`src/rtl/muldiv_issue.sv`:
```
// muldiv_issue: issue/writeback controller in front of mul_div. Captures M-extension ops,
// pulses start, stalls decode until the result is acknowledged and drains on flush.

typedef enum logic [3:0] {
   AluAdd, AluSub, AluAnd, AluOr, AluXor, AluSll, AluSrl, AluSra, AluSlt, AluSltu,
   AluMul, AluDiv, AluDivu, AluRem, AluRemu
} alu_op_type;

module muldiv_issue #(
   parameter int unsigned XLEN_WIDTH     = 32,
   parameter int unsigned TIMEOUT_CYCLES = 64
) (
   input  logic                  i_clk,
   input  logic                  i_reset,
   input  logic                  i_id_valid,
   input  alu_op_type            i_id_op,
   input  logic [XLEN_WIDTH-1:0] i_id_rs1_data,
   input  logic [XLEN_WIDTH-1:0] i_id_rs2_data,
   input  logic [4:0]            i_id_rd,
   input  logic                  i_flush,
   output logic                  o_md_start,
   output alu_op_type            o_md_operation,
   output logic [XLEN_WIDTH-1:0] o_md_operand1,
   output logic [XLEN_WIDTH-1:0] o_md_operand2,
   input  logic [XLEN_WIDTH-1:0] i_md_result,
   input  logic                  i_md_ready,
   output logic                  o_stall,
   output logic                  o_wb_valid,
   output logic [4:0]            o_wb_rd,
   output logic [XLEN_WIDTH-1:0] o_wb_data,
   output logic                  o_wb_err,
   input  logic                  i_wb_ack,
   output logic [31:0]           o_busy_cycles
);

   localparam int unsigned CNT_W = (TIMEOUT_CYCLES > 1) ? $clog2(TIMEOUT_CYCLES) : 1;

   typedef enum logic [2:0] {StIdle, StIssue, StWait, StDone, StDrain} state_e;

   state_e                r_state;
   state_e                w_state_next;
   logic                  w_is_md;
   logic                  w_accept;
   logic                  w_timeout;
   logic [CNT_W-1:0]      r_wait_cnt;
   alu_op_type            r_md_op;
   logic [XLEN_WIDTH-1:0] r_md_op1;
   logic [XLEN_WIDTH-1:0] r_md_op2;
   logic [4:0]            r_wb_rd;
   logic [XLEN_WIDTH-1:0] r_wb_data;
   logic                  r_wb_err;
   logic [31:0]           r_busy;

   assign w_is_md   = i_id_op inside {AluMul, AluDiv, AluDivu, AluRem, AluRemu};
   // Gated by reset so every output reads 0 while reset is held.
   assign w_accept  = !i_reset && (r_state == StIdle) && i_id_valid && w_is_md && !i_flush;
   assign w_timeout = (r_wait_cnt == CNT_W'(TIMEOUT_CYCLES - 1));

   always_ff @(posedge i_clk or posedge i_reset) begin
      if (i_reset) begin
         r_state <= StIdle;
      end else begin
         r_state <= w_state_next;
      end
   end

   always_comb begin
      w_state_next = r_state;
      unique case (r_state)
         StIdle:  if (w_accept) w_state_next = StIssue;
         StIssue: w_state_next = i_flush ? StDrain : StWait;
         StWait: begin
            // A ready seen together with flush needs no drain: mul_div is already idle.
            if (i_flush) begin
               w_state_next = i_md_ready ? StIdle : StDrain;
            end else if (i_md_ready || w_timeout) begin
               w_state_next = StDone;
            end
         end
         StDone:  if (i_flush || i_wb_ack) w_state_next = StIdle;
         StDrain: if (i_md_ready || w_timeout) w_state_next = StIdle;
         default: w_state_next = StIdle;
      endcase
   end

   always_comb begin
      o_md_start = (r_state == StIssue);
      o_wb_valid = (r_state == StDone);
      o_stall    = !i_flush && (w_accept || (r_state == StIssue) || (r_state == StWait) ||
                                ((r_state == StDone) && !i_wb_ack));
   end

   always_ff @(posedge i_clk or posedge i_reset) begin
      if (i_reset) begin
         r_md_op    <= AluAdd;
         r_md_op1   <= '0;
         r_md_op2   <= '0;
         r_wb_rd    <= '0;
         r_wb_data  <= '0;
         r_wb_err   <= 1'b0;
         r_wait_cnt <= '0;
         r_busy     <= '0;
      end else begin
         if (w_accept) begin
            r_md_op  <= i_id_op;
            r_md_op1 <= i_id_rs1_data;
            r_md_op2 <= i_id_rs2_data;
            r_wb_rd  <= i_id_rd;
         end
         if ((r_state == StWait) && !i_flush) begin
            if (i_md_ready) begin
               r_wb_data <= i_md_result;
               r_wb_err  <= 1'b0;
            end else if (w_timeout) begin
               r_wb_data <= '0;
               r_wb_err  <= 1'b1;
            end
         end
         // The timeout budget spans WAIT and any DRAIN that follows it.
         if (w_accept) begin
            r_wait_cnt <= '0;
         end else if (((r_state == StWait) || (r_state == StDrain)) && !w_timeout) begin
            r_wait_cnt <= r_wait_cnt + 1'b1;
         end
         if (((r_state == StIssue) || (r_state == StWait) || (r_state == StDrain)) &&
             (r_busy != 32'hFFFF_FFFF)) begin
            r_busy <= r_busy + 32'd1;
         end
      end
   end

   assign o_md_operation = r_md_op;
   assign o_md_operand1  = r_md_op1;
   assign o_md_operand2  = r_md_op2;
   assign o_wb_rd        = r_wb_rd;
   assign o_wb_data      = r_wb_data;
   assign o_wb_err       = r_wb_err;
   assign o_busy_cycles  = r_busy;

endmodule

```
`config.mk`:
```
export PLATFORM = ihp-sg13g2
export DESIGN_NAME = muldiv_issue
export DESIGN_NICKNAME = d
export VERILOG_FILES = /design/src/rtl/muldiv_issue.sv
export SDC_FILE = /design/constraint.sdc
export NUM_CORES = 1
export LEC_CHECK = 0
export BUFFER_PORTS_ARGS = -buffer_cell sg13g2_buf_2
export CAP_MARGIN = 20
export CORE_MARGIN = 20
export CORE_UTILIZATION = 50
export CTS_CLUSTER_DIAMETER = 80
export DETAILED_ROUTE_END_ITERATION = 8
export MAX_ROUTING_LAYER = Metal4
export PLACE_DENSITY = 0.82
export SETUP_SLACK_MARGIN = 0.5
export SLEW_MARGIN = 15
export SYNTH_ARGS = -nofsm -noshare
export SYNTH_HDL_FRONTEND = slang
export SYNTH_SLANG_ARGS = --single-unit
```
`constraint.sdc`:
```
create_clock -name i_clk -period 5.99 [get_ports i_clk]
set_clock_uncertainty 0.15 [all_clocks]
set_input_delay 1.198 -clock i_clk [delete_from_list [all_inputs] [get_ports i_clk]]
set_output_delay 1.198 -clock i_clk [all_outputs]
set_load 0.01 [all_outputs]
```
==> results of run 1 <==
[critical path, cell delays in order]
cell and delay (ps):
buf_2 60, inv_2 100, nand4_1 190, or3_1 280
a21oi_1 100, buf_2 100
[cell families after synthesis]
kind of cell              after synthesis  share of synthesized area
muxes                                  75                      0.120
DFF                                   147                      0.633
AOI/OAI and AO/OA                      45                     0.0413
buffers and inverters                  67                     0.0598
and+or+nand+nor                       117                      0.105
xor gates and xnor gates               33                     0.0421
[metal layers]
metal,track usage,up-vias,share of wire
Metal4,0,0,0.0077
Metal2,0.208,2174,0.50
Metal3,0.159,45,0.50
Metal1,-,2462,-
Metal5,-,-,0
[cell type report]
cell class                      count  area [um^2]
Timing Repair Buffer              300         2630
Sequential cell                   147         7200
Clock inverter                     13         70.8
Inverter                           40          220
Multi-Input combinational cell    270         3500
Fill cell                         953         7090
Clock buffer                       49         1500
[worst max path at each step]
stage	cells after the start	slack (ps)	startpoint	to
after floorplan	7	1550	i_reset	o_stall
after global placement	6	2600	i_flush	o_stall
after detailed placement	6	2600	i_reset	o_stall
after CTS	6	2590	i_reset	o_stall
after global routing	6	2540	i_reset	o_stall
final	6	2600	i_reset	o_stall
[through the flow]
stage / setup WS (ps) / instance area (um^2) / hold slack, ps / std cells / utilization
2_1_floorplan: 1550 / 11400 / 131 / 484 / -
3_3_place_gp: 2600 / 13600 / 124 / 757 / 0.610
3_5_place_dp: 2600 / 13600 / 132 / 757 / 0.610
4_1_cts: 2590 / 15100 / 139 / 819 / 0.681
5_1_grt: 2540 / 15100 / 158 / 819 / 0.681
6_report: 2600 / 15100 / 140 / 819 / 0.681
[layout by cell type (no fill, tap or decap), types with 6 or more instances in the layout]
| cell type | instances |
|---|---|
| buf_16 | 16 |
| buf_8 | 33 |
| nor4_2 | 6 |
| xnor2_1 | 14 |
| dfrbpq_1 | 147 |
| nor3_1 | 8 |
| nand3_1 | 15 |
| inv_1 | 52 |
| buf_1 | 49 |
| a21oi_1 | 7 |
| nand2_1 | 15 |
| nor4_1 | 9 |
| nand4_1 | 15 |
| or2_1 | 6 |
| mux2_1 | 75 |
| xor2_1 | 19 |
| nor2_1 | 15 |
| a22oi_1 | 33 |
| buf_2 | 251 |
[report_power, final]
group	total [mW]	internal [mW]	switching, mW
logic	0.472	0.258	0.214
clock network	1.14	0.797	0.343
registers	1.80	1.69	0.108
total	3.41	2.74	0.666
[state kept, by name, indices dropped and copies added, names as in the netlist]
name            cells
o_busy_cycles      32
o_md_operand1      32
o_md_operand2      32
o_md_operation      4
o_wb_data          32
o_wb_err            1
o_wb_rd             5
r_state             3
r_wait_cnt          6
[Yosys cell counts, drive strengths merged]
master / count / area share
nand2: 16 / 0.011
inv: 40 / 0.019
buf: 27 / 0.041
a22oi: 33 / 0.031
mux2: 75 / 0.12
xor2: 19 / 0.024
and4: 3 / 0.0038
nor2: 19 / 0.013
nand3: 15 / 0.012
or3: 1 / 0.0011
nand2b: 4 / 0.0032
xnor2: 14 / 0.018
nor3: 9 / 0.0078
o21ai: 4 / 0.0032
and3: 4 / 0.0045
nor2b: 3 / 0.0024
nor4: 15 / 0.020
a21o: 1 / 0.0011
nand3b: 3 / 0.0033
a21oi: 7 / 0.0056
nand4: 15 / 0.014
or2: 7 / 0.0057
and2: 3 / 0.0024
dfrbpq: 147 / 0.63
==> reports/qor.yml, run 1 <==
htreeDepth: 5
tns_ps: 0
ios: 252
finalNetCount: 919
die_w_um: 191
ys_seq_area_frac: 0.633
slew_viol_final: 0
first_pass_iters: 4
metal3_length_mm: 12.5
start_util: 0.512
r2r_cells: 7
crit_fanout: 8
cts_buffer_depth: 3
drcViolationCount: 0
rsz0062_at_grt: "false"
start_kind: "input port"
tapCellCount: 0
clk_latency_ps: 360
drive_above_1_share: 0.383
ys_types: 31
hold_viol_final: 0
vdd_drop_max_v: 0.00327
ctsResizeCount: 0
cp.required_ps: 4640
finalSetupViolCount: 0
p_leak_nw: 577
yosysWarningCount: 1
place_hpwl_mm: 20.0
drt_iter0_drc: 264
wl_metal2_mm: 12.5
grt_overflow: 0
wirelength_mm: 25.1
r2r_start: "r_state[1]$_DFFE_PP0P_"
clkTransAtPathRegs_ps: 30
synth-seq-cells: 147
slew_headroom: 0.862
ant_nets: 0
routed-via-count: 4681
cts_hold_buf: 0
r2r_slack_ps: 3920
syn_area_um2: 11400
whs_endpoint: "o_busy_cycles[15]$_DFFE_PP0P_"
viasPerCell: 5.72
hp-class: "reg -> reg"
antenna_found_initial: 0
cts-root-buf: "buf_8"
cts_buffers: 49
synth.avg_cell_area_um2: 23.5
tritoncts: "done"
antenna_cells: 0
die_h_um: 191
synth_nets: 595
outcome: "finished with violations"
grt_pass1_wl_mm: 37.7
postCtsSetupRepairBufs: 0
fmax_mhz: 295
final.min_clock_period_ps: 3390
total_power_mw: 3.41
rows: 39
critPathKind: "in -> out"
end_kind: "output port"
maxCapViolCount: 0
power-per-cell-area_nw_per_um2: 225
worstMarginPinSlew_ps: 345
grt_max_degree: 17
violations: "fanout limit"
dr_wl_metal4_um: 194
hold_depth: 1
routabilityCongestion: 0.806
cts_sinks: 147
drv_fanout: 1
grtUsageTotal: 0.126
die_area_um2: 36400
synth_cells: 484
first_global_vias: 5259
rr_endpoint: "o_md_operand1[18]$_DFFE_PP0P_"
finalCritPeriodShare: 0.565
arrival_ps: 2040
wl_per_cell_um: 30.7
portBuffers: 251
areaGrowthSynthToFinish_pct: 32.9
hp-start: "o_busy_cycles[15]$_DFFE_PP0P_"
core_area_um2: 22200
Power figures use the tool's default switching activity.
==> run 2, diff against run 1 <==
==> constraint.sdc (replaced) <==
create_clock -name i_clk -period 3.3 [get_ports i_clk]
set_clock_uncertainty 0.15 [all_clocks]
set_input_delay 0.66 -clock i_clk [delete_from_list [all_inputs] [get_ports i_clk]]
set_output_delay 0.66 -clock i_clk [all_outputs]
set_load 0.01 [all_outputs]
==> reports/qor.yml, run 2 (synthesized netlist as in run 1, its figures left out) <==
start_kind: "input port"
first_global_vias: 5241
routabilityCongestion: 0.787
clk_latency_ps: 360
areaGrowthSynthToFinish_pct: 33.0
die_area_um2: 36400
hold_viol_final: 0
postCtsSetupRepairBufs: 0
critPathKind: "in -> out"
tapCellCount: 0
dp_cells: 758
grt_overflow: 0
routed-via-count: 4712
drt_iter0_drc: 252
worstMarginPinSlew_ps: 303
tns_ps: 0
grt_pass1_wl_mm: 37.4
tritoncts: "done"
cts_buffers: 49
r2r_start: "r_state[1]$_DFFE_PP0P_"
cts_sinks: 147
htreeDepth: 5
critPathLaunch: "i_flush"
r2r_cells: 6
fmax_mhz: 433
die_h_um: 191
drive_above_1_share: 0.383
hold_depth: 2
cts-root-buf: "buf_8"
hold_ws_ps: 133
wirelength_mm: 25.1
layout.cells.non_filler: 820
cts_buffer_depth: 3
cts_hold_buf: 0
power-per-cell-area_nw_per_um2: 409
drv_fanout: 1
final_common_cell: "buf_2"
clkTransAtPathRegs_ps: 20
rows: 39
cpMostUsedCell: "buf_2"
core_area_um2: 22200
portBuffers: 251
antenna_found_initial: 0
final.min_clock_period_ps: 2310
most-common-layout-cells: "buf_2 (251), dfrbpq_1 (147), mux2_1 (75)"
arrival_ps: 1500
layout_setup_ws_ps: 992
finalSetupViolCount: 0
vdd_drop_max_v: 0.00254
hp-class: "reg -> reg"
end_kind: "output port"
crit_fanout: 7
viasPerCell: 5.75
drcViolationCount: 0
place_hpwl_mm: 20.1
grt_max_degree: 17
critPathMaxStageDelay_ps: 250
first_pass_iters: 4
finalCritPeriodShare: 0.699
ctsResizeCount: 0
cp.required_ps: 2490
cpMaxStageDelayCell: "or3_1"
die_w_um: 191
fin_util: 0.681
ant_nets: 0
pre_cts_slack_ps: 845
grtUsageTotal: 0.125
place_area_um2: 13600
fillers: 950
slew_viol_final: 0
p_leak_nw: 579
r2r_slack_ps: 1530
violations: "fanout limit"
crit_chain: "buf_2, nor2_1, o21ai_1, or3_1, a21oi_1, buf_2"
rr_endpoint: "o_md_operand2[29]$_DFFE_PP0P_"
finalNetCount: 920
ios: 252
start_util: 0.512
total_power_mw: 6.19
antenna_cells: 0
design_area_um2: 15100
endpoint: "o_stall"
outcome: "finished with violations"
maxCapViolCount: 0
rsz0062_at_grt: "false"
wl_per_cell_um: 30.6
slew_headroom: 0.879
==> run 2: area by class of cell <==
class,count,area (um^2),share of cell area
inverters,40,223,0.0147
multi-input cells,270,3500,0.231
flip-flops and latches,147,7200,0.476
clock buffers,49,1500,0.0993
repair buffers,301,2640,0.174
clock inverters,13,70.8,0.00467
==> run 2: worst min path at each step <==
stage                                        from                             to  slack, ps
floorplan               r_wait_cnt[5]$_DFFE_PP0P_      r_wait_cnt[5]$_DFFE_PP0P_        130
global placement             o_wb_err$_DFFE_PP0P_           o_wb_err$_DFFE_PP0P_        130
detailed placement           o_wb_err$_DFFE_PP0P_           o_wb_err$_DFFE_PP0P_        130
CTS                          o_wb_err$_DFFE_PP0P_           o_wb_err$_DFFE_PP0P_        130
global route        o_busy_cycles[15]$_DFFE_PP0P_  o_busy_cycles[15]$_DFFE_PP0P_        160
finish                       o_wb_err$_DFFE_PP0P_           o_wb_err$_DFFE_PP0P_        130
==> run 2: routing by layer <==
| layer | track usage | wire (um) | vias to the layer above |
|---|---|---|---|
| Metal2 | 0.222 | 13200 | 2167 |
| Metal4 | 0.000247 | 376 | 0 |
| Metal1 | - | - | 2470 |
| Metal3 | 0.146 | 11500 | 75 |
| Metal5 | - | 0 | - |
==> run 2: power by group <==
part           total, mW  switching (mW)  internal, mW
sequential          3.26           0.199          3.06
clock               2.07           0.627          1.45
combinational      0.858           0.390         0.468
total               6.19            1.22          4.98
==> run 2: worst max-delay path, delay by kind of cell <==
| kind | cells | cell delay (ps) |
|---|---|---|
| AOI/OAI and AO/OA | 2 | 220 |
| buffers and inverters | 2 | 200 |
| and+or+nand+nor | 2 | 420 |
==> run 3, diff against run 2 <==
--- a/config.mk
+++ b/config.mk
@@ -8,11 +8,11 @@
 export BUFFER_PORTS_ARGS = -buffer_cell sg13g2_buf_2
 export CAP_MARGIN = 20
 export CORE_MARGIN = 20
-export CORE_UTILIZATION = 50
+export CORE_UTILIZATION = 45
 export CTS_CLUSTER_DIAMETER = 80
 export DETAILED_ROUTE_END_ITERATION = 8
 export MAX_ROUTING_LAYER = Metal4
-export PLACE_DENSITY = 0.82
+export PLACE_DENSITY = 0.77
 export SETUP_SLACK_MARGIN = 0.5
 export SLEW_MARGIN = 15
 export SYNTH_ARGS = -nofsm -noshare
==> constraint.sdc (replaced) <==
create_clock -name i_clk -period 1.9 [get_ports i_clk]
set_clock_uncertainty 0.15 [all_clocks]
set_input_delay 0.38 -clock i_clk [delete_from_list [all_inputs] [get_ports i_clk]]
set_output_delay 0.38 -clock i_clk [all_outputs]
set_load 0.01 [all_outputs]
==> reports/qor.yml, run 3 (synthesized netlist as in run 1, its figures left out) <==
cts-root-buf: "buf_8"
final_common_cell: "buf_2"
die_w_um: 199
clkTransAtPathRegs_ps: 30
place_area_um2: 13700
rr_endpoint: "o_md_operand2[17]$_DFFE_PP0P_"
p_int_mw: 8.70
drcViolationCount: 0
drt_iter0_drc: 243
die_area_um2: 39600
drive_above_1_share: 0.449
dr_wl_metal4_um: 225
finalCritPeriodShare: 0.864
hp-start: "i_md_result[8]"
metal3_length_mm: 11.7
crit_fanout: 3
first_global_vias: 5231
combPwrFrac: 0.146
wirelength_mm: 26.5
start_kind: "flip-flop"
antenna_found_initial: 0
start_util: 0.462
die_h_um: 199
slew_viol_final: 0
grt_pass1_wl_mm: 38.5
routabilityCongestion: 0.740
rows: 41
swShare: 0.196
tns_ps: 0
rsz0062_at_grt: "true"
end_kind: "output port"
switching_power_mw: 2.12
fin_util: 0.647
tapCellCount: 0
grtUsageTotal: 0.120
finalSetupViolCount: 0
worstMarginPinSlew_ps: 238
hold_viol_final: 0
clk_latency_ps: 370
cp.required_ps: 1370
htreeDepth: 5
finalNetCount: 975
endpoint: "o_stall"
place_hpwl_mm: 20.1
critPathKind: "reg -> out"
power-per-cell-area_nw_per_um2: 679
r2r_cells: 8
outcome: "finished with violations"
grt-busiest-layer: "Metal2"
portBuffers: 251
p_clk_frac: 0.333
grt_overflow: 0
drv_fanout: 1
core_area_um2: 24600
fmax_mhz: 609
wl_metal2_mm: 14.6
grt_max_degree: 17
critPathLaunch: "r_state[1]$_DFFE_PP0P_"
pwr-share-seq: 0.521
metal2_usage: 0.218
arrival_ps: 1110
tritoncts: "done"
first_pass_iters: 4
maxCapViolCount: 0
hp-class: "in -> reg"
p_leak_nw: 682
vdd_drop_max_v: 0.0168
cts_buffer_depth: 3
slew_headroom: 0.905
r2r_start: "r_state[0]$_DFFE_PP0P_"
r2r_slack_ps: 460
cts_sinks: 147
metal3_usage: 0.136
ios: 252
wl_per_cell_um: 30.3
final.min_clock_period_ps: 1640
design_area_um2: 15900
total_power_mw: 10.8
grtUsagemetal4: 0
ant_nets: 0
violations: "fanout limit"
areaGrowthSynthToFinish_pct: 40.0
antenna_cells: 0
viasPerCell: 5.60
most-common-layout-cells: "buf_2 (272), dfrbpq_1 (127), mux2_1 (73)"
cts_buffers: 49
routed-via-count: 4897
## run 3: cell type report
type                            instances  area, um^2
Sequential cell                       147        7240
Clock inverter                         13        70.8
Fill cell                            1142        8690
Multi-Input combinational cell        270        3660
Timing Repair Buffer                  356        3220
Clock buffer                           49        1500
Inverter                               40         247
## run 3: per-layer routing
layer,vias up,part of all wire
Metal5,-,0
Metal1,2567,-
Metal3,54,0.44
Metal2,2276,0.55
Metal4,0,0.0085
## run 3: how the worst min path moves through the flow
| stage | cells after the start | slack [ps] | to |
|---|---|---|---|
| 6_report | 3 | 40 | o_wb_data[8]$_DFFE_PP0P_ |
| 2_1_floorplan | 2 | 130 | r_wait_cnt[5]$_DFFE_PP0P_ |
| 4_1_cts | 3 | 20 | o_wb_data[8]$_DFFE_PP0P_ |
| 3_3_place_gp | 1 | 130 | o_md_operation[3]$_DFFE_PP0P_ |
| 3_5_place_dp | 1 | 130 | o_md_operation[3]$_DFFE_PP0P_ |
| 5_1_grt | 3 | 10 | o_wb_data[21]$_DFFE_PP0P_ |
## run 3: worst max-delay path, cell delays in order (launching register included)
cell,delay (ps)
dfrbpq_2,190
buf_8,70
or2_1,130
or3_1,170
a21oi_2,80
buf_2,110
## run 3: metrics by stage
step / setup slack [ps] / cells / hold WS, ps
finish: 258 / 875 / 42.0
global route: 180 / 875 / 15.0
CTS: 227 / 846 / 19.2
detailed placement: 154 / 764 / 126
global placement: 191 / 764 / 127
floorplan: 244 / 484 / 131
## run 3: power by group through the flow
stage	clock network [mW]	registers, mW	logic (mW)
after global placement	0	5.65	1.48
after detailed placement	0	5.67	1.52
after global routing	3.80	5.70	1.71
final	3.60	5.64	1.58
after floorplan	0	5.76	0.533
after CTS	3.63	5.66	1.55
## run 3: timing repair
item / in CTS / in global routing
gates cloned: 0 / 0
gates resized for setup: 40 / 34
setup buffers: 20 / 29
pin swaps: 14 / 20
hold buffers: 0 / 0
endpoints found under the setup margin: 135 / 131
